`src/rtl/rsa_pkg.sv`:
```
// Shared types and helpers for the RSA multiplier sharing logic and the S_multi benches.
package rsa_pkg;
  localparam int DEF_BIT  = 8;
  localparam int DEF_NREQ = 2;
  localparam int PACK_W   = 32;

  typedef enum logic [2:0] {
    S_IDLE  = 3'd0,
    S_START = 3'd1,
    S_ARM   = 3'd2,
    S_RUN   = 3'd3,
    S_DONE  = 3'd4
  } state_t;

  // {hreg[bitw-1:0], lreg[bitw-1:0]}; callers zero-extend to PACK_W and slice 2*bitw.
  function automatic logic [2*PACK_W-1:0] pack_prod(input logic [PACK_W-1:0] hreg,
                                                    input logic [PACK_W-1:0] lreg,
                                                    input int unsigned       bitw);
    logic [2*PACK_W-1:0] mask;
    mask = ({{(2*PACK_W-1){1'b0}}, 1'b1} << bitw) - {{(2*PACK_W-1){1'b0}}, 1'b1};
    return (({{PACK_W{1'b0}}, hreg} & mask) << bitw) | ({{PACK_W{1'b0}}, lreg} & mask);
  endfunction
endpackage

```
`src/rtl/rr_arbiter.sv`:
```
// Combinational round-robin pick: first requester after ptr, wrapping.
module rr_arbiter #(
  parameter int NREQ = 2,
  parameter int IW   = $clog2(NREQ)
) (
  input  logic [NREQ-1:0] req,
  input  logic [IW-1:0]   ptr,
  output logic [NREQ-1:0] gnt,
  output logic [IW-1:0]   idx
);
  logic found;

  always_comb begin
    gnt   = '0;
    idx   = '0;
    found = 1'b0;
    for (int off = 1; off <= NREQ; off++) begin
      if (!found && req[(int'(ptr) + off) % NREQ]) begin
        found = 1'b1;
        gnt[(int'(ptr) + off) % NREQ] = 1'b1;
        idx = IW'((int'(ptr) + off) % NREQ);
      end
    end
  end
endmodule

```
`src/rtl/mult_arbiter.sv`:
```
// Shares one shift-add multiplier between NREQ requesters, round-robin.
// MULT_TIMEOUT_EN adds a RUN watchdog and the sticky err output.
module mult_arbiter
  import rsa_pkg::*;
#(
  parameter int BIT     = DEF_BIT,
  parameter int NREQ    = DEF_NREQ,
  parameter int TIMEOUT = 255
) (
  input  logic              clk,
  input  logic              rst,
  input  logic [NREQ-1:0]   req,
  input  logic [NREQ*BIT-1:0] a_in,
  input  logic [NREQ*BIT-1:0] b_in,
  output logic [NREQ-1:0]   gnt,
  output logic [NREQ-1:0]   done,
  output logic [2*BIT-1:0]  prod,
`ifdef MULT_TIMEOUT_EN
  output logic              err,
`endif
  output logic              m_start,
  input  logic              m_busy,
  output logic [BIT-1:0]    m_a,
  output logic [BIT-1:0]    m_b,
  input  logic [BIT:0]      m_hreg,
  input  logic [BIT-1:0]    m_lreg
);
  localparam int IW = $clog2(NREQ);

  state_t          state, state_nx;
  logic [IW-1:0]   ptr, win_idx, arb_idx;
  logic [NREQ-1:0] arb_gnt;
  logic            run_end;
  logic [2*PACK_W-1:0] packed_w;

  rr_arbiter #(.NREQ(NREQ), .IW(IW)) u_arb (
    .req (req),
    .ptr (ptr),
    .gnt (arb_gnt),
    .idx (arb_idx)
  );

  // m_hreg[BIT] is the adder carry-out slot and never part of the product.
  assign packed_w = pack_prod(PACK_W'(m_hreg[BIT-1:0]), PACK_W'(m_lreg), BIT);

`ifdef MULT_TIMEOUT_EN
  localparam int TW = $clog2(TIMEOUT + 1);
  logic [TW-1:0] tmo_cnt;
  logic          tmo_hit;
  assign tmo_hit = m_busy && (tmo_cnt == TW'(TIMEOUT - 1));
  assign run_end = !m_busy || tmo_hit;
`else
  assign run_end = !m_busy;
`endif

  always_ff @(posedge clk) begin
    if (rst) state <= S_IDLE;
    else     state <= state_nx;
  end

  always_comb begin
    state_nx = state;
    case (state)
      S_IDLE:  if (|req && !m_busy) state_nx = S_START;
      S_START: state_nx = S_ARM;
      S_ARM:   state_nx = S_RUN;
      S_RUN:   if (run_end) state_nx = S_DONE;
      S_DONE:  state_nx = S_IDLE;
      default: state_nx = S_IDLE;
    endcase
  end

  assign m_start = (state == S_START);
  assign done    = (state == S_DONE) ? gnt : '0;

  always_ff @(posedge clk) begin
    if (rst) begin
      gnt     <= '0;
      prod    <= '0;
      m_a     <= '0;
      m_b     <= '0;
      ptr     <= IW'(NREQ - 1);
      win_idx <= '0;
`ifdef MULT_TIMEOUT_EN
      err     <= 1'b0;
      tmo_cnt <= '0;
`endif
    end else begin
      case (state)
        S_IDLE: if (state_nx == S_START) begin
          gnt     <= arb_gnt;
          win_idx <= arb_idx;
          m_a     <= a_in[arb_idx*BIT +: BIT];
          m_b     <= b_in[arb_idx*BIT +: BIT];
        end
`ifdef MULT_TIMEOUT_EN
        S_ARM: tmo_cnt <= '0;
        S_RUN: begin
          if (!m_busy) prod <= packed_w[2*BIT-1:0];
          else if (tmo_hit) begin
            prod <= '0;
            err  <= 1'b1;
          end else tmo_cnt <= tmo_cnt + 1'b1;
        end
`else
        S_RUN: if (!m_busy) prod <= packed_w[2*BIT-1:0];
`endif
        S_DONE: begin
          gnt <= '0;
          ptr <= win_idx;
        end
        default: ;
      endcase
    end
  end
endmodule

```
`config.mk`:
```
export PLATFORM = ihp-sg13g2
export DESIGN_NAME = mult_arbiter
export DESIGN_NICKNAME = d
export VERILOG_FILES = /design/src/rtl/rsa_pkg.sv /design/src/rtl/rr_arbiter.sv /design/src/rtl/mult_arbiter.sv
export SDC_FILE = /design/constraint.sdc
export NUM_CORES = 1
export LEC_CHECK = 0
export BUFFER_PORTS_ARGS = -buffer_cell sg13g2_buf_2
export CAP_MARGIN = 25
export CORE_MARGIN = 20
export CORE_UTILIZATION = 45
export CTS_CLUSTER_DIAMETER = 80
export CTS_CLUSTER_SIZE = 6
export DETAILED_ROUTE_END_ITERATION = 8
export MAX_ROUTING_LAYER = Metal4
export PLACE_DENSITY = 0.71
export SLEW_MARGIN = 5
export SYNTH_ARGS = -nofsm -noshare
export SYNTH_HDL_FRONTEND = slang
export SYNTH_HIERARCHICAL = 1
export SYNTH_SLANG_ARGS = --single-unit
```
`constraint.sdc`:
```
create_clock -name clk -period 3.5 [get_ports clk]
set_clock_uncertainty 0.1 [all_clocks]
set_input_delay 0.7 -clock clk [delete_from_list [all_inputs] [get_ports clk]]
set_output_delay 0.7 -clock clk [all_outputs]
set_load 0.005 [all_outputs]
```
# --- Yosys cells after proc, flatten, opt, wreduce, memory -nomap -nowiden ---
# Index checks and enable logic that the tools add are counted.
classes:
  magnitude_cmp: 4
  bitwise: 5
  mux: 21
  eq_ne: 6
  reduce_logical: 12
  n_addsub: 2
  shift: 2
op_table:
  columns: ["cell", "count"]
  rows:
  - ["$shiftx 16x5->8", 2]
  - ["$or 16x8->16", 1]
  - ["$pmux 3 s4", 1]
  - ["$mux 1", 11]
  - ["$mux 2", 4]
  - ["$eq 3x1->1 const B", 2]
  - ["$eq 3x2->1 const B", 2]
  - ["$lt 2x3->1 const B", 2]
  - ["$mux 3", 2]
  - ["$reduce_and 2->1", 3]
  - ["$ge 2x1->1 const B", 2]
  - ["$logic_and 1x1->1", 4]
  - ["$pmux 2 s2", 1]
  - ["$eq 3x3->1 const B", 1]
  - ["$logic_not 3->1", 1]
  - ["$add 1x1->1 const B", 2]
  - ["$and 1x1->1 const A", 2]
  - ["$demux 1 s1", 2]
  - ["$logic_not 1->1", 2]
  - ["$ne 2x2->1 const B", 1]
  - ["$or 2x2->2", 1]
  - ["$reduce_bool 2->1", 1]
  - ["$reduce_or 2->1", 1]
  - ["$not 1->1", 1]
word_totals:
  wordCells: 59
  input_bits: 54
  reg_bits: 39
  out_inout_bits: 37

# --- Logic depth before layout (Yosys ltp) ---
# Gate-level depths: netlist (run 1).
logic_depth:
  ltp_word: 11
  ltp_mapped: 7
  ltp_nobuf: 5

# --- Modules after synthesis ---
# Netlist (run 1), hierarchy kept.
by_module_without_submodules:
  columns: ["mod", "n_inst", "cells_per_inst", "area_per_inst_um2", "seq_area_each_um2"]
  rows:
  - ["mult_arbiter", 1, 206, 3746.7, 1910.6]
  - ["rr_arbiter", 1, 5, 39.9, 0.0]

# --- Least setup slack after synthesis (run 1) ---
# OpenSTA, ideal clock, no wires.
synth_path:
  path_kind: "input to register"
  from: "input req[1]"
  to: "register m_a[0]"
  path_buffers: 2
  setup_slack_ns: 1.849
  cell_stages: 7
  arrival_ns: 1.422
  required_ns: 3.270
  setup_ns: 0.130
  path_cell_list: "inv_1 > a21oi_1 > buf_1 > buf_8 > mux2_1 > nor3_1 > nor3_2"
synth_via:
  elab_chain_cells: 8
  word_cells_on_any_way: 18
  classes_between: "eq/ne: 1; shift: 1; mux: 11; reduce/logical: 5"
synth_lines:
  columns: ["item", "line", "rtl"]
  rows:
  - ["start, declared", "mult_arbiter.sv:12", "input logic [NREQ-1:0] req,"]
  - ["$mux 1 (implied by the code) (3 in series)", "rr_arbiter.sv:18", "if (!found && req[(int'(ptr) + off) % NREQ]) begin"]
  - ["$mux 1", "rr_arbiter.sv:18", null]
  - ["$logic_not 1->1", "rr_arbiter.sv:18", null]
  - ["$logic_and 1x1->1", "rr_arbiter.sv:18", null]
  - ["$mux 1 (*)", "rr_arbiter.sv:18", null]
  - ["net arb_idx", "mult_arbiter.sv:31", "logic [IW-1:0] ptr, win_idx, arb_idx;"]
  - ["$shiftx 16x5->8 (*)", "mult_arbiter.sv:93", "m_a <= a_in[arb_idx*BIT +: BIT];"]
  - ["end signal, assigned", "mult_arbiter.sv:93", null]
  - ["end, declared", "mult_arbiter.sv:23", "output logic [BIT-1:0] m_a,"]
# The timed path passes the listed nets; every way through them passes the cells marked *. The select of a mux whose other input is x is not followed.
# A chain may end at the register's enable or synchronous reset.

# --- Worst setup path after layout (run 1) ---
layout_path:
  from: "input req[1]"
  to: "register m_a[1]"
# The elaborated chain is that of the path after synthesis.

==> results of run 1 <==
state kept, by name, summed over array words and instances, names as in the netlist:
signal	cells
m_b	8
gnt	2
win_idx	1
prod	16
state	3
ptr	1
m_a	8
cells by family (layout without fill, tap and decap cells):
family	after synthesis	after routing	synth area share [%]
simple gates	73	73	19.93
buf+inv	23	125	5.654
flops	39	39	50.46
other cells	1	39	0.1917
mux	18	18	8.625
compound gates	57	57	15.14
routing by layer:
layer   share of wire [%]  global-route usage (%)  vias to the layer above
Metal1                  -                       -                     1033
Metal2                 57                   18.28                      802
Metal3                 42                   10.11                       12
Metal4                1.3                  0.2700                        0
Metal5                  0                       -                        -
placed cells by master (no fill, tap or decap), types with 5 or more instances in the layout:
cell,instances
mux2_1,18
nor3_2,9
buf_4,9
nor3_1,25
nand2b_1,5
a21oi_2,9
buf_2,89
a21oi_1,28
buf_1,24
tiehi,39
nand3_1,17
nor2b_1,5
o21ai_1,18
dfrbpq_1,39
per-stage QoR:
step	cells	setup WS [ns]
floorplan	249	1.849
global placement	341	1.422
detailed placement	341	1.414
CTS	351	1.655
global route	351	1.575
finish	351	1.685
final timing paths:
check | start | endpoint | slack [ns] | cells after the start
max | req[1] | m_a[1] | 1.68 | 7
min | m_b[6] | m_b[6] | 0.20 | 2
max reg2reg | state[2] | m_a[5] | 2.03 | 5
min reg2reg | m_b[6] | m_b[6] | 0.20 | 2
worst max-delay path, stage by stage:
cell and delay [ns]:
buf_2 0.07, inv_1 0.03, a21oi_1 0.31, buf_1 0.30, mux2_1 0.21, nor3_1 0.14, nor3_2 0.06
power groups by stage:
stage	Clock, mW	Combinational, mW	Sequential, mW
6_report	0.192	0.134	0.643
5_1_grt	0.217	0.149	0.645
4_1_cts	0.200	0.136	0.643
3_5_place_dp	0	0.135	0.651
3_3_place_gp	0	0.133	0.650
2_1_floorplan	0	0.0822	0.649
final cells by class:
cell class | instances | share of cell area [%]
clock buffer | 9 | 2.625
clock inverter | 1 | 0.1094
inverter | 2 | 0.2187
multi-input combinational | 148 | 33.25
sequential | 39 | 38.39
tie | 39 | 5.687
timing repair buffer | 113 | 19.72
==> impl_metrics.json, run 1 <==
{
  "status": "finished clean",
  "yosysWarnings": 4,
  "finalCriticalPeriod_ns": 1.815,
  "relSlewSlack_pct": 84.23,
  "vias_per_cell": 5.262,
  "drive_above_1_share_pct": 33.62,
  "endpoint_kind": "flop",
  "clk_latency_ns": 0.22,
  "ant_nets": 0,
  "sequentialPowerShare_pct": 66.4,
  "p_sw_share_pct": 18.44,
  "arrival_ns": 1.82,
  "timing.fmax_ghz": 0.5508,
  "first_iter_violations": 113,
  "tapcell.inserted": 0,
  "postPlaceCellArea_sq_um": 4841,
  "drc": 0,
  "rows": 23,
  "cts_buffers": 9,
  "die_area_sq_um": 17350,
  "dr.pass1.iters": 4,
  "wl_metal2_um": 4781,
  "worstHoldPathType": "flop to flop",
  "period_share_pct": 51.87,
  "synth_top_cell_by_area": "dfrbpq_1",
  "fin_area_sq_um": 4977,
  "hold_buffers": 0,
  "area_growth_pct": 31.43,
  "setup_viol": 0,
  "synth.area.top_cells": "dfrbpq_1 (50%), mux2_1 (8.6%), a21oi_1 (6.7%)",
  "cts.sinks": 39,
  "post_cts_resized": 0,
  "ios": 91,
  "hold_viol": 0,
  "clockPowerShare_pct": 19.8,
  "routed_wl_um": 8404,
  "die_x_um": 131.7,
  "nets": 406,
  "wl_per_cell_um": 23.94,
  "cts-htree-levels": 3,
  "synth_seq_cells": 39,
  "core-area_sq_um": 7929,
  "grt_antenna_before_repair": 0,
  "synthCells": 211,
  "utilization_pct": 62.77,
  "grt_pass1_wl_um": 13260,
  "hold_ws_ns": 0.1951,
  "die_h_um": 131.7,
  "vias": 1847,
  "synthTopCellsByCount": "dfrbpq_1 (39), a21oi_1 (28), nor3_1 (25)",
  "syn_area_per_cell_sq_um": 17.95,
  "grt-ovfl-total": 0,
  "cts_tree": "done",
  "ys_seq_area_share_pct": 50.46,
  "worstMarginPinSlew_ns": 0.3955,
  "power.total_mw": 0.9695,
  "cp_max_fo": 8,
  "grt_max_degree": 9,
  "final.setup.tns_ns": 0,
  "wl_metal4_um": 107,
  "switching_power_mw": 0.1787,
  "post-synth-top-count-cell": "dfrbpq_1",
  "synth_area_sq_um": 3787,
  "initial_core_util_pct": 47.76,
  "synth_cell_type_count": 26,
  "clkTransAtPathRegs_ns": 0.04,
  "vdd.ir_drop.worst_uv": 2710,
  "yosys_most_used_dff": "dfrbpq_1",
  "fillCellCount": 426,
  "dp_hpwl_um": 6939,
  "pwr_density_cell_nw_per_um2": 194.8,
  "drv_slew": 0,
  "numPortBuffers": 89,
  "leakage_nw": 208.1,
  "multiInputGateArea_sq_um": 1655,
  "regArea_sq_um": 1911,
  "gr-usage-all-layers_pct": 9.608,
  "grt_pass1_vias": 2016,
  "crit_type": "input port to flop",
  "rsz0062_at_grt": "false",
  "required_ns": 3.50,
  "wl_metal3_um": 3515,
  "post-cts-setup-buffers": 0,
  "cp-start-kind": "input port",
  "antenna_cells": 0,
  "pwr-share-comb_pct": 13.8,
  "p_int_mw": 0.7905,
  "drv_cap": 0,
  "gp_congestion": 0.6337,
  "synth_top_area_share_pct": 50.46,
  "drv_fanout": 0,
  "clock_path_buffers": 2,
  "clockRootBuffer": "buf_4"
}
Note: power is estimated with default switching activity, not from simulation.
==> inputs of run 2 (changes only) <==
PLACE_DENSITY = 0.75   (was 0.71)
clock period = 1.52 ns   (was 3.5 ns; I/O delays follow)
==> run 2 against run 1 <==
Combinational power increased by 140%. Power rose by 130%. Routed wire length up 4.9%. Sequential share of layout area shrank 0.44 points. Critical path depth fell by 4. Register-to-register slack worse by 1.7 ns. Die area stayed put. Global-route usage is 0.17 points higher. Highest routed layer unchanged.
==> impl_metrics.json, run 2 (same netlist as run 1, synthesis figures left out) <==
{
  "hold_viol": 0,
  "grt_pass1_vias": 2017,
  "largest_register": "prod",
  "clkTransAtPathRegs_ns": 0.04,
  "vdd.ir_drop.worst_uv": 3268,
  "post-cts-setup-buffers": 0,
  "numPortBuffers": 89,
  "period_share_pct": 91.14,
  "dp_hpwl_um": 7173,
  "clockRootBuffer": "buf_4",
  "finalCriticalPeriod_ns": 1.385,
  "rsz0062_at_grt": "false",
  "arrival_ns": 0.98,
  "drv_fanout": 0,
  "initial_core_util_pct": 47.76,
  "drv_slew": 0,
  "die_h_um": 131.7,
  "wl_per_cell_um": 24.75,
  "worstHoldPathType": "input port to flop",
  "first_iter_violations": 95,
  "ios": 91,
  "final.setup.tns_ns": 0,
  "layout_common_cells": "buf_2 (97), dfrbpq_1 (39), tiehi (39)",
  "final_common_cell": "buf_2",
  "crit_type": "flop to primary output",
  "status": "finished clean",
  "vias_per_cell": 5.348,
  "top_regs": "prod x16, m_a x8, m_b x8",
  "fin_area_sq_um": 5035,
  "cts_tree": "done",
  "relSlewSlack_pct": 86.62,
  "drive_above_1_share_pct": 35.67,
  "ant_nets": 0,
  "clock_path_buffers": 2,
  "cp-start-kind": "flop",
  "endpoint_kind": "primary output",
  "leakage_nw": 203.1,
  "routed_wl_um": 8812,
  "setup_viol": 0,
  "die_area_sq_um": 17350,
  "postPlaceCellArea_sq_um": 4899,
  "grt_max_degree": 9,
  "largest_register_ffs": 16,
  "pwr_density_cell_nw_per_um2": 446.6,
  "clk_latency_ns": 0.22,
  "rows": 23,
  "cp_max_fo": 7,
  "timing.fmax_ghz": 0.7218,
  "tapcell.inserted": 0,
  "vias": 1904,
  "worstMarginPinSlew_ns": 0.3355,
  "hold_buffers": 0,
  "grt_antenna_before_repair": 0,
  "cts.sinks": 39,
  "drv_cap": 0,
  "gr-usage-all-layers_pct": 9.778,
  "grt-ovfl-total": 0,
  "post_cts_resized": 0,
  "die_x_um": 131.7,
  "gp_congestion": 0.6482,
  "area_growth_pct": 32.97,
  "dr.pass1.iters": 4,
  "required_ns": 1.12,
  "cts_buffers": 9,
  "nets": 411,
  "drc": 0,
  "antenna_cells": 0,
  "grt_pass1_wl_um": 13590,
  "core-area_sq_um": 7929,
  "cts-htree-levels": 3
}
run 2: changes by cell type in the layout (fill, tap and decap cells not counted):
cell,previous run,this run
buf_1,24,20
buf_2,89,97
buf_4,9,10
run 2: power by group:
part	internal (mW)	switching [mW]
clock network	0.219	0.228
registers	1.46	0.0259
logic	0.152	0.168
run 2: metrics by stage:
stage | hold WS (ns) | setup slack (ns) | utilization [%] | std cells | power, mW
global route | 0.1343 | 0.04577 | 63.50 | 356 | 2.342
detailed placement | 0.1880 | 0.1426 | 61.78 | 346 | 1.819
CTS | 0.1417 | 0.1205 | 63.50 | 356 | 2.270
floorplan | 0.1779 | 0.2647 | - | 249 | 1.684
finish | 0.1475 | 0.1346 | 63.50 | 356 | 2.249
global placement | 0.1804 | 0.1704 | 61.78 | 346 | 1.810
run 2: worst paths after layout:
path | slack, ns | start | cells after the start | to
worst min register to register | 0.20 | m_a[4] | 2 | m_a[4]
worst min-delay path | 0.15 | rst | 2 | win_idx
worst max register to register | 0.28 | state[2] | 4 | m_a[5]
worst max-delay path | 0.13 | state[1] | 3 | done[1]
run 2: final cells by class:
cell class	instances	area [sq um]
inverter	2	10.89
multi-input combinational	148	1655
fill	441	2894
tie	39	283.0
timing repair buffer	118	1040
clock inverter	1	5.443
sequential	39	1911
clock buffer	9	130.6
run 2: worst max-delay path, cell delays in order, from the launching register on:
cell and delay, ns:
dfrbpq_1 0.24, nor2_1 0.26, and3_1 0.19, buf_2 0.08
run 2: routing by layer:
layer | part of all wire (%) | vias up | routed length (um) | global-route usage [%]
Metal5 | 0 | - | 0 | -
Metal1 | - | 1038 | - | -
Metal3 | 41 | 21 | 3616 | 10.13
Metal4 | 1.4 | 0 | 120 | 0
Metal2 | 58 | 845 | 5075 | 19.09
==> inputs of run 3 (changes only) <==
==> constraint.sdc (replaced) <==
create_clock -name clk -period 1.52 [get_ports clk]
set_clock_uncertainty 0.1 [all_clocks]
set_input_delay 0.228 -clock clk [delete_from_list [all_inputs] [get_ports clk]]
set_output_delay 0.228 -clock clk [all_outputs]
set_load 0.005 [all_outputs]
==> run 3 against run 2 <==
Routed wire length fell by 4.7%. Sequential power barely moved. Utilization rose by 0.32 points. Maximum frequency rose by 8.1%.
==> impl_metrics.json, run 3 (same netlist as run 1, synthesis figures left out) <==
{
  "gp_congestion": 0.6483,
  "cp_max_fo": 7,
  "core-area_sq_um": 7929,
  "timing.fmax_ghz": 0.7805,
  "p_int_mw": 1.832,
  "hold_depth": 3,
  "cts_buffers": 9,
  "crit_type": "flop to primary output",
  "pwr-share-comb_pct": 14.5,
  "setup_viol": 0,
  "vdd.ir_drop.worst_uv": 4002,
  "period_share_pct": 84.29,
  "grt_pass1_vias": 2028,
  "pwr_density_cell_nw_per_um2": 443.4,
  "instances_no_fill": 357,
  "ant_nets": 0,
  "largest_register_ffs": 16,
  "grt_antenna_before_repair": 0,
  "crit_path_cell_trace": "nor2_1 -> and3_1 -> buf_2",
  "final.setup.tns_ns": 0,
  "clk_latency_ns": 0.22,
  "routed_wl_um": 8397,
  "rows": 23,
  "post_cts_resized": 0,
  "numPortBuffers": 89,
  "post-cts-setup-buffers": 0,
  "dp_hpwl_um": 6966,
  "gr-usage-all-layers_pct": 9.454,
  "leakage_nw": 202.7,
  "cts_tree": "done",
  "dp_cells": 347,
  "relSlewSlack_pct": 83.87,
  "crit_slowest_cell": "nor2_1",
  "required_ns": 1.19,
  "rsz0062_at_grt": "false",
  "drc": 0,
  "cp_slowest_stage_delay_ns": 0.25,
  "cp-start-kind": "flop",
  "die_area_sq_um": 17350,
  "cts.sinks": 39,
  "hold_buffers": 0,
  "wl_per_cell_um": 23.52,
  "fin_area_sq_um": 5060,
  "layout_common_cells": "buf_2 (93), dfrbpq_1 (39), tiehi (39)",
  "postPlaceCellArea_sq_um": 4924,
  "p_sw_share_pct": 18.32,
  "drv_slew": 0,
  "antenna_cells": 0,
  "initial_core_util_pct": 47.76,
  "path_buf_inv": 1,
  "dr.pass1.iters": 4,
  "clkTransAtPathRegs_ns": 0.04,
  "status": "finished clean",
  "rr_endpoint": "m_a[6]",
  "cp_top_family": "simple AND/OR/NAND/NOR gates",
  "vias_per_cell": 5.350,
  "drv_fanout": 0,
  "tapcell.inserted": 0,
  "r2r_cells": 4,
  "hold_end": "prod[12]",
  "worstMarginPinSlew_ns": 0.4043,
  "worstHoldPathType": "input port to flop",
  "drv_cap": 0,
  "grt-ovfl-total": 0,
  "grt_max_degree": 9,
  "clockPowerShare_pct": 19.5,
  "switching_power_mw": 0.4110,
  "first_iter_violations": 95,
  "nets": 412,
  "reg2reg_slack_ns": 0.28,
  "reg2reg_from": "state[2]",
  "clockRootBuffer": "buf_4",
  "cts-htree-levels": 3,
  "ios": 91,
  "arrival_ns": 0.95,
  "largest_register": "prod",
  "dp_slack_ns": 0.1350,
  "final_common_cell": "buf_2",
  "finalCriticalPeriod_ns": 1.281,
  "endpoint_kind": "primary output",
  "top_regs": "prod x16, m_a x8, m_b x8",
  "drive_above_1_share_pct": 34.73,
  "vias": 1910,
  "clock_path_buffers": 2,
  "min_from": "m_hreg[4]",
  "area_growth_pct": 33.64,
  "die_x_um": 131.7,
  "die_h_um": 131.7,
  "worst_slack_ns": 0.2388,
  "hold_viol": 0,
  "sequentialPowerShare_pct": 66.0,
  "grt_pass1_wl_um": 13210
}
[run 3: cell types whose count changed in the layout (fill, tap and decap cells not counted), sizes merged]
cell and delta:
buf +1
[run 3: metal layers]
metal   wire, um  vias up  global-route usage [%]
Metal1         -     1043                       -
Metal2      4840      848                   18.52
Metal3      3457       19                   9.744
Metal4        98        0                       0
Metal5         0        -                       -
[run 3: worst max-delay path by stage]
stage	startpoint	cells after the start	endpoint	slack, ns
after floorplan	req[1]	7	m_a[0]	0.34
after global placement	req[1]	7	m_a[2]	0.17
after detailed placement	req[1]	7	m_b[0]	0.13
after CTS	state[1]	3	done[0]	0.23
after global routing	state[1]	3	done[0]	0.15
final	state[1]	3	done[1]	0.24
[run 3: power by group through the flow]
stage          clock network (mW)  logic (mW)  registers, mW
2_1_floorplan                   0       0.189           1.49
3_3_place_gp                    0       0.320           1.50
3_5_place_dp                    0       0.325           1.50
4_1_cts                     0.454       0.326           1.48
5_1_grt                     0.490       0.358           1.48
6_report                    0.438       0.324           1.48
[run 3: worst register-to-register path, stage by stage (launching register included)]
cell and delay (ns):
dfrbpq_1 0.23, nor4_2 0.39, buf_1 0.22, a21oi_2 0.08, nor3_2 0.09
[run 3: layout make-up]
cell class,count,area (sq um)
fill,431,2869
sequential,39,1911
multi-input combinational,148,1655
timing repair buffer,119,1065
tie,39,283.0
clock buffer,9,130.6
inverter,2,10.89
clock inverter,1,5.443
[run 3: per-stage QoR]
stage | power, mW | hold slack (ns) | utilization [%]
2_1_floorplan | 1.684 | 0.1779 | -
3_3_place_gp | 1.815 | 0.1803 | 62.11
3_5_place_dp | 1.822 | 0.1822 | 62.11
4_1_cts | 2.261 | 0.06926 | 63.82
5_1_grt | 2.332 | 0.07081 | 63.82
6_report | 2.244 | 0.08037 | 63.82
